$ cat config.mk
export PLATFORM = asap7
export DESIGN_NAME = kaipokrandt_fsm_control
export DESIGN_NICKNAME = d
export VERILOG_FILES = /design/src/rtl/kaipokrandt_fsm_control.sv
export SDC_FILE = /design/constraint.sdc
export NUM_CORES = 1
export LEC_CHECK = 0
export BUFFER_PORTS_ARGS = -buffer_cell BUFx2_ASAP7_75t_R
export CORE_ASPECT_RATIO = 1.1
export CORE_MARGIN = 1
export CORE_UTILIZATION = 57
export CORNER = BC
export CTS_CLUSTER_DIAMETER = 25
export DETAILED_ROUTE_END_ITERATION = 10
export PLACE_DENSITY = 0.83
export REMOVE_ABC_BUFFERS = 1
export SYNTH_ARGS = -nofsm -noshare
export SYNTH_HDL_FRONTEND = slang
export SYNTH_SLANG_ARGS = --single-unit
$ cat constraint.sdc
# times in ps, capacitances in fF
create_clock -name clk -period 480 [get_ports clk]
set_clock_uncertainty 15 [all_clocks]
set_input_delay 48 -clock clk [delete_from_list [all_inputs] [get_ports clk]]
set_output_delay 48 -clock clk [all_outputs]
set_load 1 [all_outputs]
$ cat src/rtl/kaipokrandt_fsm_control.sv
// kaipokrandt_fsm_control
// Instruction dispatcher for the MOVI / MOV / ALU execution FSMs.
// An instruction is accepted over a valid/ready handshake and decoded.
// The dispatcher then issues a one-cycle start with held decode flags and
// waits for the selected unit's done. It then retires the instruction, or
// flags halt, an illegal opcode or a timeout.
//
// Ports
//   clk          system clock, rising edge
//   reset        asynchronous, active-low reset
//   instr_valid  fetch presents instr
//   instr[15:0]  [15:12] opcode, [11:8] dst, [7:4] src, [7:0] imm
//   instr_ready  dispatcher can accept an instruction
//   done_movi    MOVI FSM done
//   done_mov     MOV FSM done
//   done_alu     ALU FSM done
//   start        one-cycle issue pulse to the execution FSMs
//   dec_movi     MOVI selected (ISSUE..WAIT)
//   dec_mov      MOV selected (ISSUE..WAIT)
//   dec_alu      ADD/SUB selected (ISSUE..WAIT)
//   alu_sub      1=SUB, 0=ADD, valid with dec_alu
//   uses_imm     instruction carries an immediate (MOVI)
//   imm[7:0]     latched immediate
//   dst_sel[3:0] latched destination register
//   src_sel[3:0] latched source register
//   busy         instruction in flight
//   retire       one-cycle pulse, instruction completed
//   halted       sticky, HALT executed
//   err          sticky error
//   err_code     01 illegal opcode, 10 timeout, 00 none
module kaipokrandt_fsm_control #(
    parameter int unsigned TIMEOUT = 16,
    parameter int unsigned CNT_W   = 5
) (
    input  logic        clk,
    input  logic        reset,
    input  logic        instr_valid,
    input  logic [15:0] instr,
    output logic        instr_ready,
    input  logic        done_movi,
    input  logic        done_mov,
    input  logic        done_alu,
    output logic        start,
    output logic        dec_movi,
    output logic        dec_mov,
    output logic        dec_alu,
    output logic        alu_sub,
    output logic        uses_imm,
    output logic [7:0]  imm,
    output logic [3:0]  dst_sel,
    output logic [3:0]  src_sel,
    output logic        busy,
    output logic        retire,
    output logic        halted,
    output logic        err,
    output logic [1:0]  err_code
);

    localparam logic [3:0] OP_NOP  = 4'h0;
    localparam logic [3:0] OP_MOVI = 4'h1;
    localparam logic [3:0] OP_MOV  = 4'h2;
    localparam logic [3:0] OP_ADD  = 4'h3;
    localparam logic [3:0] OP_SUB  = 4'h4;
    localparam logic [3:0] OP_HALT = 4'hF;

    typedef enum logic [2:0] {
        S_IDLE,
        S_DECODE,
        S_ISSUE,
        S_WAIT,
        S_HALTED,
        S_ERROR
    } state_t;

    state_t             state_q, state_d;
    logic [15:0]        ir_q;
    logic               ir_load;
    logic [CNT_W-1:0]   cnt_q, cnt_d;
    logic               retire_q, retire_d;
    logic [1:0]         code_q, code_d;

    logic [3:0]         op;
    logic               is_movi, is_mov, is_alu, is_sub;
    logic               done_sel;
    logic               held;

    assign op      = ir_q[15:12];
    assign is_movi = (op == OP_MOVI);
    assign is_mov  = (op == OP_MOV);
    assign is_sub  = (op == OP_SUB);
    assign is_alu  = (op == OP_ADD) || is_sub;

    // Only the unit that owns the latched opcode may complete it.
    assign done_sel = (is_movi && done_movi) ||
                      (is_mov  && done_mov)  ||
                      (is_alu  && done_alu);

    always_ff @(posedge clk or negedge reset) begin
        if (!reset) begin
            state_q  <= S_IDLE;
            ir_q     <= '0;
            cnt_q    <= '0;
            retire_q <= 1'b0;
            code_q   <= '0;
        end else begin
            state_q  <= state_d;
            cnt_q    <= cnt_d;
            retire_q <= retire_d;
            code_q   <= code_d;
            if (ir_load) begin
                ir_q <= instr;
            end
        end
    end

    always_comb begin
        state_d  = state_q;
        cnt_d    = cnt_q;
        retire_d = 1'b0;
        code_d   = code_q;
        ir_load  = 1'b0;
        unique case (state_q)
            S_IDLE: begin
                // instr_ready is exactly "state is IDLE", so it stays a
                // registered-state decode with no path from instr_valid.
                if (instr_valid) begin
                    ir_load = 1'b1;
                    state_d = S_DECODE;
                end
            end
            S_DECODE: begin
                unique case (op)
                    OP_NOP: begin
                        state_d  = S_IDLE;
                        retire_d = 1'b1;
                    end
                    OP_HALT: state_d = S_HALTED;
                    OP_MOVI, OP_MOV, OP_ADD, OP_SUB: state_d = S_ISSUE;
                    default: begin
                        state_d = S_ERROR;
                        code_d  = 2'b01;
                    end
                endcase
            end
            S_ISSUE: begin
                cnt_d   = CNT_W'(TIMEOUT);
                state_d = S_WAIT;
            end
            S_WAIT: begin
                // Done is tested before the counter so a done in the last
                // WAIT cycle still retires.
                if (done_sel) begin
                    state_d  = S_IDLE;
                    retire_d = 1'b1;
                end else if (cnt_q == CNT_W'(1)) begin
                    state_d = S_ERROR;
                    code_d  = 2'b10;
                end else begin
                    cnt_d = cnt_q - CNT_W'(1);
                end
            end
            S_HALTED: state_d = S_HALTED;
            S_ERROR:  state_d = S_ERROR;
            default:  state_d = S_IDLE;
        endcase
    end

    assign held        = (state_q == S_ISSUE) || (state_q == S_WAIT);

    assign instr_ready = (state_q == S_IDLE);
    assign start       = (state_q == S_ISSUE);
    assign busy        = (state_q == S_DECODE) || held;
    assign retire      = retire_q;
    assign halted      = (state_q == S_HALTED);
    assign err         = (state_q == S_ERROR);
    assign err_code    = code_q;

    assign dec_movi    = held && is_movi;
    assign dec_mov     = held && is_mov;
    assign dec_alu     = held && is_alu;
    assign alu_sub     = held && is_sub;
    assign uses_imm    = held && is_movi;

    assign imm         = ir_q[7:0];
    assign dst_sel     = ir_q[11:8];
    assign src_sel     = ir_q[7:4];

endmodule

==> results of run 1 <==
==> state kept, by name, indices dropped and copies added (netlist names) <==
signal    count
ir_q         16
cnt_q         5
state_q       3
err_code      2
retire        1
==> through the flow <==
| step | total power, W | hold slack [ps] | setup slack, ps | std cells |
|---|---|---|---|---|
| global route | 0.000124 | 0.805 | 213 | 281 |
| finish | 0.000121 | 0.932 | 220 | 281 |
| CTS | 0.000121 | 3.52 | 220 | 281 |
| floorplan | 0.0000691 | 16.1 | 267 | 179 |
| detailed placement | 0.0000746 | 25.4 | 261 | 277 |
| global placement | 0.0000746 | 24.5 | 263 | 277 |
==> worst paths after layout <==
kind	startpoint	end	slack, ps	cells past startpoint
hold / removal	reset	err_code[1]	0.9	1
setup / recovery	state_q[1]	dec_mov	220	4
min in group clk	instr[3]	ir_q[3]	3	2
setup reg to reg	ir_q[12]	cnt_q[2]	257	6
max in group asynchronous	reset	ir_q[10]	425	1
hold reg to reg	err_code[1]	err_code[1]	26	1
==> layer usage <==
metal	vias up	track usage	routed length [um]
M1	652	-	-
M2	856	0.141	133
M3	98	0.149	199
M4	30	0.0308	39
M5	0	0.0295	20
M6	0	0	0
M7	-	0	0
==> synth_stat cells, types with 2 or more instances <==
master	number
DFFASRHQNx1	27
AOI21x1	3
BUFx2	23
AND5x1	3
AO21x1	20
OA211x2	4
INVx1	30
AO32x1	5
OR3x1	7
AND3x1	14
OAI21x1	3
OR4x1	2
NOR2x1	19
AND2x2	5
AND2x4	2
==> logic make-up after synthesis <==
kind of cell / Yosys count / synth area share
compound gates: 38 / 0.172
buf+inv: 54 / 0.136
flops: 27 / 0.453
other cells: 1 / 0.00193
simple gates: 57 / 0.238
==> cell type report <==
cell class,instances,area (um2)
fillers,216,11.0
flip-flops and latches,27,10.2
multi-input cells,95,9.26
repair buffers,50,3.65
well taps,48,1.40
inverters,30,1.31
tie cells,27,1.18
clock buffers,4,0.452
==> worst reg2reg max path: cells and delay by family (launching register included) <==
kind            cells  stage delay (ps)
compound gates      2               57
simple gates        4               88
flops               1               62
==> power by group through the flow <==
stage / registers, W / logic [W] / clock network [W]
2_1_floorplan: 0.0000672 / 0.00000195 / 0
3_3_place_gp: 0.0000672 / 0.00000741 / 0
3_5_place_dp: 0.0000672 / 0.00000743 / 0
4_1_cts: 0.0000650 / 0.00000742 / 0.0000486
5_1_grt: 0.0000651 / 0.00000792 / 0.0000506
6_report: 0.0000650 / 0.00000746 / 0.0000482
==> placed cells by master, fill, tap and decap left out, types with 2 or more instances in the layout <==
cell type	instances
AND3x1	14
AND2x2	5
NOR2x1	19
TIEHIx1	27
DFFASRHQNx1	27
AO21x1	20
INVx1	30
AO32x1	5
OR4x1	2
OAI21x1	3
OR3x1	7
OA211x2	4
AOI21x1	3
AND5x1	3
AND2x4	2
BUFx2	53
==> metrics.csv, run 1 <==
metric,value,unit
outcome,"complete, no violations",
Residual DRC,0,
Total GRT Usage,0.0720,
RSZ-0062 raised after global routing,no,
I/O pins,51,
buffer and inverter count on the worst path,2,
hold_buf cts,0,
global-route wire length before repair,655,um
Top Family by Delay on Critical Path,flip-flops,
FP Rows,24,
Most used DFF post-synth,DFFASRHQNx1,
Die Wd,8.01,um
"Cell Chain, Critical Path",INVx1 > AND2x2 > AND4x2 > BUFx2,
Post-Syn Area,22.6,um2
CP max stage cell,DFFASRHQNx1,
CP endpoint kind,output port,
CP arrival,197,ps
"Seq/Total Area, Yosys",0.453,
GPL Wtd Cong,0.495,
worst hold path type,input port to async pin,
highest ir drop seen on vdd,0.00112,V
core area,38.5,um2
Detailed Route WL,394,um
DIE HEIGHT,8.61,um
vias in the first global route,1598,
Max Freq,3.84,GHz
H-tree level count,1,
fin area,27.5,um2
Flop pwr share,0.539,
PortBufs,50,
Antenna Nets Post-Route,0,
ant diodes,0,
P_leak,16.3,nW
Setup-failing EPs final,0,
Tmin final,260,ps
Async SR Flop Fraction,1.00,
distinct cell type count after synthesis,25,
clock-pin slew on the worst setup and hold paths,34,ps
cts bufs inserted,3,
ranking of synthesized cells by area,"DFFASRHQNx1 45%, AO21x1 7.7%, BUFx2 7.4%, NOR2x1 7.4%, INVx1 5.8%",
fraction of layout cells with a size suffix above 1,0.296,
Resized Gates After CTS,0,
Final Util,0.714,
internal power,0.0000908,W
die area,68.9,um2
net switching share of the total power,0.248,
Placed Area,27.0,um2
combinational group share of total power,0.062,
hpwl dp,318,um
fin nets,256,
post-CTS setup buffer count,0,
power per cell area,4390,nW/um2
Clock Tree Buf Depth,2,
CTS tree,built,
CP Class,register to output port,
Critical Path Start Type,register,
Slew Limit Fails,0,
largest net degree at the start of global routing,33,
Mapped Avg Cell Area,0.128,um2
Final Hold Viols,0,
setup TNS,0,ps
Starting Density,0.588,
Yosys reg bits,27,
Detailed Routing Iterations Pass 1,2,
Yosys top cell by area,DFFASRHQNx1,
via count,1636,
Worst EP required,417,ps
sw power,0.0000300,W
Area Growth Syn to Fin,21.5,%
Synth top area share,0.453,
DR iter-0 viols,32,
critical path's largest stage delay,65,ps
"Clk Latency, worst-skew pair",38,ps
vias per cell,5.82,
Slew @ Worst Pin,107,ps
CTS Sinks,27,
Final period util,0.542,
crit-path max FO,9,
grt ovf,0,
MaxCap Viol Count,0,
clock root cell,BUFx2,
Cells after Synth,177,
Worst slew margin,0.665,
power share of the clock group,0.399,
DR WL/cell,1.40,um
Synthesis Warnings,1,
(Power assumes the default switching activity.)
==> run 2: changes to the inputs <==
--- a/config.mk
+++ b/config.mk
@@ -5,14 +5,15 @@
 export SDC_FILE = /design/constraint.sdc
 export NUM_CORES = 1
 export LEC_CHECK = 0
+export ABC_AREA = 1
 export BUFFER_PORTS_ARGS = -buffer_cell BUFx2_ASAP7_75t_R
 export CORE_ASPECT_RATIO = 1.1
 export CORE_MARGIN = 1
-export CORE_UTILIZATION = 57
+export CORE_UTILIZATION = 49
 export CORNER = BC
 export CTS_CLUSTER_DIAMETER = 25
 export DETAILED_ROUTE_END_ITERATION = 10
-export PLACE_DENSITY = 0.83
+export PLACE_DENSITY = 0.74
 export REMOVE_ABC_BUFFERS = 1
 export SYNTH_ARGS = -nofsm -noshare
 export SYNTH_HDL_FRONTEND = slang
==> constraint.sdc (replaced) <==
# times in ps, capacitances in fF
create_clock -name clk -period 220 [get_ports clk]
set_clock_uncertainty 15 [all_clocks]
set_input_delay 22 -clock clk [delete_from_list [all_inputs] [get_ports clk]]
set_output_delay 22 -clock clk [all_outputs]
set_load 1 [all_outputs]
==> run 2 against run 1 <==
  * Worst hold slack improved by 3.8 ps
  * Sequential power increased by 77%
  * Sequential cell count did not move
  * Largest power group unchanged
  * Via count grew 27%
  * Design area up 27%
  * Synthesized cell count rose by 20%
  * Die area is 27% higher
==> metrics.csv, run 2 <==
metric,value,unit,change
FP Rows,28,,+17%
M2 Routed Length,178,um,+34%
DR iter-0 viols,19,,-41%
CTS Sinks,27,,unchanged
global-route wire length before repair,863,um,+32%
Final Hold Viols,0,,unchanged
"Cell Chain, Critical Path",BUFx3 > AND3x1 > BUFx3 > BUFx2,,
H-tree level count,1,,unchanged
Worst slew margin,0.698,,+0.0328
vias per cell,5.63,,-3.3%
Async SR Flop Fraction,1.00,,unchanged
CTS tree,built,,
Worst EP required,183,ps,-234 ps
DIE HEIGHT,9.71,um,+13%
Residual DRC,0,,unchanged
Most used DFF post-synth,DFFASRHQNx1,,
power per cell area,7400,nW/um2,+68%
Top Family by Delay on Critical Path,buffers and inverters,,
CP Class,register to output port,,
Clock Tree Buf Depth,2,,unchanged
Yosys reg bits,27,,unchanged
cts bufs inserted,3,,unchanged
hpwl dp,383,um,+20%
Biggest register,ir_q,,
RSZ-0062 raised after global routing,no,,
Post-Syn Area,26.5,um2,+17%
pre-CTS setup slack,14.3,ps,-246 ps
most common cell in the synthesized netlist,INVx1,,
Synth top area share,0.387,,-0.0660
WL M3,274,um,+38%
die area,87.5,um2,+27%
DR WL/cell,1.44,um,+2.5%
Die Wd,9.01,um,+13%
Detailed Route WL,529,um,+34%
commonest cells in the netlist,"32 x INVx1, 27 x DFFASRHQNx1, 26 x AND3x1, 24 x AO21x1, 23 x BUFx2",,
clock-pin slew on the worst setup and hold paths,35,ps,about the same
"commonest non-fill, non-tap cell in the layout",BUFx2,,
distinct cell type count after synthesis,21,,-16%
Critical Path Start Type,register,,
largest registers,"ir_q x16, cnt_q x5, state_q x3",,
Yosys top cell by area,DFFASRHQNx1,,
Antenna Nets Post-Route,0,,unchanged
crit-path max FO,18,,+9
ranking of synthesized cells by area,"DFFASRHQNx1 39%, AND3x1 8.6%, AO21x1 7.9%, BUFx2 6.3%, NOR2x1 6.3%",,
GPL Wtd Cong,0.521,,+5.1%
CP endpoint kind,output port,,
"most used cell, CP",BUFx3,,
Detailed Routing Iterations Pass 1,2,,unchanged
ant diodes,0,,unchanged
core area,52.7,um2,+37%
P_leak,20.3,nW,+24%
"Seq/Total Area, Yosys",0.387,,-0.0660
Cells after Synth,213,,+20%
buffer and inverter count on the worst path,3,,+1
WL M4,53,um,+36%
"Clk Latency, worst-skew pair",38,ps,about the same
"commonest non-fill, non-tap cells in the layout","88 x BUFx2, 32 x INVx1, 27 x DFFASRHQNx1, 27 x TIEHIx1, 26 x AND3x1",,
I/O pins,51,,unchanged
setup TNS,0,ps,unchanged
PortBufs,50,,unchanged
fin nets,335,,+31%
Final period util,0.964,,
critical path's largest stage delay,48,ps,-18 ps
largest net degree at the start of global routing,28,,-15%
Slew Limit Fails,0,,unchanged
Resized Gates After CTS,0,,unchanged
Slew @ Worst Pin,96.7,ps,-10.5 ps
Max Freq,4.72,GHz,
Largest register FFs,16,,unchanged
outcome,"complete, no violations",,
fraction of layout cells with a size suffix above 1,0.385,,+0.0885
CP arrival,175,ps,-22 ps
Tmin final,212,ps,
vias in the first global route,1974,,+24%
MaxCap Viol Count,0,,unchanged
Total GRT Usage,0.0763,,+0.00428
highest ir drop seen on vdd,0.00260,V,+130%
via count,2072,,+27%
setup ws final,7.92,ps,-212 ps
Starting Density,0.503,,-0.0848
clock root cell,BUFx2,,
Area Growth Syn to Fin,32.0,%,
Mapped Avg Cell Area,0.124,um2,-2.7%
CP max stage cell,DFFASRHQNx1,,
worst hold path type,input port to async pin,,
Setup-failing EPs final,0,,unchanged
Synthesis Warnings,1,,unchanged
grt ovf,0,,unchanged
-- run 2: cell count changes after synthesis, moves of 4 or more --
cell     change
INVx2        +5
NOR3x1       +4
OA211x2      -4
OR3x1        -7
NOR2x2       +4
NAND3x1      +5
AND3x1      +12
AO32x1       -5
OAI21x1      +4
AO21x1       +4
NAND2x1     +12
-- run 2: repair_timing --
| action | 4_1_cts | 5_1_grt |
|---|---|---|
| setup buffers | 2 | 1 |
| hold buffers | 34 | 1 |
| gates cloned | 0 | 0 |
| setup endpoints to repair | 2 | 1 |
| hold endpoints to repair | 43 | 4 |
-- run 2: worst paths after layout --
path	startpoint	endpoint	slack, ps	cells past startpoint
max	state_q[2]	instr_ready	8	4
min	reset	cnt_q[1]	5	4
max reg2reg	state_q[1]	state_q[2]	14	7
min reg2reg	err_code[0]	err_code[0]	24	1
max in group asynchronous	reset	cnt_q[3]	155	4
min in group clk	done_alu	cnt_q[0]	6	5
-- run 2: worst reg2reg max path, stage by stage (launching register included) --
cell	delay, ps
DFFASRHQNx1	61
NOR2x2	23
NAND2x2	21
INVx6	12
NAND3x2	15
BUFx3	21
NOR2x1	11
AOI211x1	13
-- run 2: area by class of cell --
class                   instances  area [um2]
flip-flops and latches         27        10.2
multi-input cells             123        12.6
well taps                      56        1.63
clock buffers                   4       0.452
repair buffers                 92        6.93
inverters                      39        1.90
tie cells                      27        1.18
fillers                       284        17.7
-- run 2: power breakdown --
group	internal [W]	switching, W
logic	0.0000185	0.0000183
clock network	0.0000499	0.0000572
registers	0.000113	0.00000114
total	0.000182	0.0000767
-- run 2: metal layers --
layer / global-route usage / share of wire
M2: 0.157 / 0.34
M4: 0.0290 / 0.10
M5: 0.0267 / 0.042
M3: 0.159 / 0.52
M6: 0 / 0
M7: 0 / 0
-- run 2: cells by family (layout without fill, tap and decap cells) --
logic type      count (synthesis)  in the layout  synth area share
other cells                     1             27           0.00165
flops                          27             27             0.387
compound gates                 42             42             0.161
simple gates                   81             81             0.316
buf+inv                        62            135             0.135
-- run 2: stage by stage --
stage          total power [W]  hold slack (ps)  utilization  std cells  cell area, um2
2_1_floorplan         0.000126            -9.90            -        216            25.9
3_3_place_gp          0.000141             22.9        0.599        326            31.6
3_5_place_dp          0.000141             22.8        0.599        326            31.6
4_1_cts               0.000259           0.0189        0.659        366            34.7
5_1_grt               0.000265             6.52        0.664        368            34.9
6_report              0.000259             4.77        0.664        368            34.9
==> run 3: changes to the inputs <==
--- a/config.mk
+++ b/config.mk
@@ -5,15 +5,14 @@
 export SDC_FILE = /design/constraint.sdc
 export NUM_CORES = 1
 export LEC_CHECK = 0
-export ABC_AREA = 1
 export BUFFER_PORTS_ARGS = -buffer_cell BUFx2_ASAP7_75t_R
 export CORE_ASPECT_RATIO = 1.1
 export CORE_MARGIN = 1
-export CORE_UTILIZATION = 49
+export CORE_UTILIZATION = 47
 export CORNER = BC
 export CTS_CLUSTER_DIAMETER = 25
 export DETAILED_ROUTE_END_ITERATION = 10
-export PLACE_DENSITY = 0.74
+export PLACE_DENSITY = 0.73
 export REMOVE_ABC_BUFFERS = 1
 export SYNTH_ARGS = -nofsm -noshare
 export SYNTH_HDL_FRONTEND = slang
==> run 3 against run 2 <==
  * The run now ends with hold timing unresolved
  * Via count decreased by 12%
  * Design area decreased by 9.8%
  * Critical path depth increased by 2
  * Final cell count decreased by 8.4%
  * Sequential power increased by 23%
  * Clock-buffer cell count unchanged
  * Setup slack got worse by 1.3 ps
  * Sequential cell count unchanged
  * Routed wire length decreased by 17%
  * Die area decreased by 8.7%
  * Clock power decreased by 27%
  * First-iteration DRC count increased by 74%
==> metrics.csv, run 3 (synthesis gave the netlist of run 1 again) <==
metric,value,unit,change
clock-pin slew on the worst setup and hold paths,32,ps,-2 ps
fraction of layout cells with a size suffix above 1,0.428,,+0.0435
die area,79.9,um2,-8.7%
PortBufs,50,,unchanged
Critical Path Start Type,register,,
P_leak,19.7,nW,-3.1%
clock root cell,BUFx2,,
failing checks,hold timing,,
FP Rows,26,,-7.1%
"commonest non-fill, non-tap cell in the layout",BUFx2,,
global-route wire length before repair,750,um,-13%
Starting Density,0.493,,-0.00975
Total GRT Usage,0.0705,,-0.00585
Residual DRC,0,,unchanged
DIE HEIGHT,9.27,um,-4.5%
DR iter-0 viols,33,,+14
Max Freq,4.69,GHz,-0.63%
Biggest register,ir_q,,
"Clk Latency, worst-skew pair",37,ps,about the same
Worst EP required,243,ps,+60 ps
via count,1832,,-12%
hpwl dp,326,um,-15%
MaxCap Viol Count,0,,unchanged
Detailed Route WL,439,um,-17%
power per cell area,7950,nW/um2,+7.4%
DP Cell Count,291,,-11%
worst hold path type,input port to async pin,,
hold_ws,-1.06,ps,-5.82 ps
crit-path max FO,7,,-11
Detailed Routing Iterations Pass 1,3,,+1
CP arrival,236,ps,+61 ps
setup TNS,0,ps,unchanged
CTS Sinks,27,,unchanged
number of fill cells in the layout,245,,-14%
CP endpoint kind,register,,
core area,45.9,um2,-13%
H-tree level count,1,,unchanged
CP Class,register to register,,
largest registers,"ir_q x16, cnt_q x5, state_q x3",,
RSZ-0062 raised after global routing,no,,
I/O pins,51,,unchanged
Slew Limit Fails,0,,unchanged
Final period util,0.970,,+0.00609
Setup-failing EPs final,0,,unchanged
vias per cell,5.44,,-3.4%
Antenna Nets Post-Route,0,,unchanged
Final Hold Viols,1,,+1
Clock Tree Buf Depth,2,,unchanged
Worst slew margin,0.720,,+0.0222
cts bufs inserted,3,,unchanged
DR WL/cell,1.30,um,-9.4%
Slew @ Worst Pin,89.6,ps,-7.11 ps
outcome,"finished, violations left",,
vias in the first global route,1817,,-8.0%
largest net degree at the start of global routing,28,,unchanged
Largest register FFs,16,,unchanged
Post-Layout Cell Count,337,,-8.4%
Area Growth Syn to Fin,39.5,%,
CTS tree,built,,
Tmin final,213,ps,+1.34 ps
ant diodes,0,,unchanged
grt ovf,0,,unchanged
highest ir drop seen on vdd,0.00266,V,+2.4%
Die Wd,8.61,um,-4.4%
GPL Wtd Cong,0.535,,+2.6%
fin nets,308,,-8.1%
"commonest non-fill, non-tap cells in the layout","90 x BUFx2, 29 x INVx1, 27 x DFFASRHQNx1, 27 x TIEHIx1, 20 x AO21x1",,
==> run 3: routing by layer <==
layer,vias up,global-route usage,wire [um]
M7,-,0,0
M4,23,0.0319,41
M6,0,0,0
M5,0,0.0236,18
M3,85,0.148,219
M2,968,0.140,159
M1,756,-,-
==> run 3: final timing paths <==
check | to | start | slack, ps | cells after the start
max | cnt_q[2] | ir_q[12] | 7 | 6
min | err_code[0] | reset | -1 | 3
max reg2reg | cnt_q[2] | ir_q[12] | 7 | 6
min reg2reg | err_code[1] | err_code[1] | 25 | 1
max in group asynchronous | ir_q[15] | reset | 166 | 3
min in group clk | ir_q[1] | instr[1] | 2 | 4
==> run 3: timing repair <==
item,in CTS,in global routing
endpoints found under the setup margin,6,2
setup buffers,4,2
hold endpoints to repair,44,0
pin swaps,0,0
hold buffers,36,0
gates resized for setup,0,1
==> run 3: report_power, final <==
group | leakage [nW] | total, W | switching (W) | internal (W)
logic | 16.2 | 0.0000304 | 0.0000134 | 0.0000170
registers | 3.30 | 0.000142 | 0 | 0.000142
clock network | 0.174 | 0.0000783 | 0.0000538 | 0.0000245
==> run 3: per-stage QoR <==
step	total power [W]	area [um2]	hold WS [ps]	util	setup WS (ps)
4_1_cts	0.000251	31.3	1.49	0.683	1.73
3_3_place_gp	0.000163	28.1	21.7	0.612	6.89
6_report	0.000251	31.5	-1.06	0.688	6.58
2_1_floorplan	0.000151	22.0	-9.90	-	7.37
5_1_grt	0.000257	31.5	1.27	0.688	2.05
3_5_place_dp	0.000163	28.1	22.0	0.612	4.86
==> run 3: final cells by class <==
class / instances / area (um2) / share of cell area
Clock buffer: 4 / 0.292 / 0.00925
Tie cell: 27 / 1.18 / 0.0374
Tap cell: 52 / 1.52 / 0.0481
Multi-Input combinational cell: 95 / 9.26 / 0.294
Sequential cell: 27 / 10.2 / 0.325
Inverter: 30 / 1.33 / 0.0421
Timing Repair Buffer: 102 / 7.73 / 0.245
==> run 3: critical path: stages, from the launching register on <==
cell and delay, ps:
DFFASRHQNx1 57, AND2x4 22, AND2x4 14, OR2x6 18, AO32x1 35, OR4x1 29, AO32x1 23
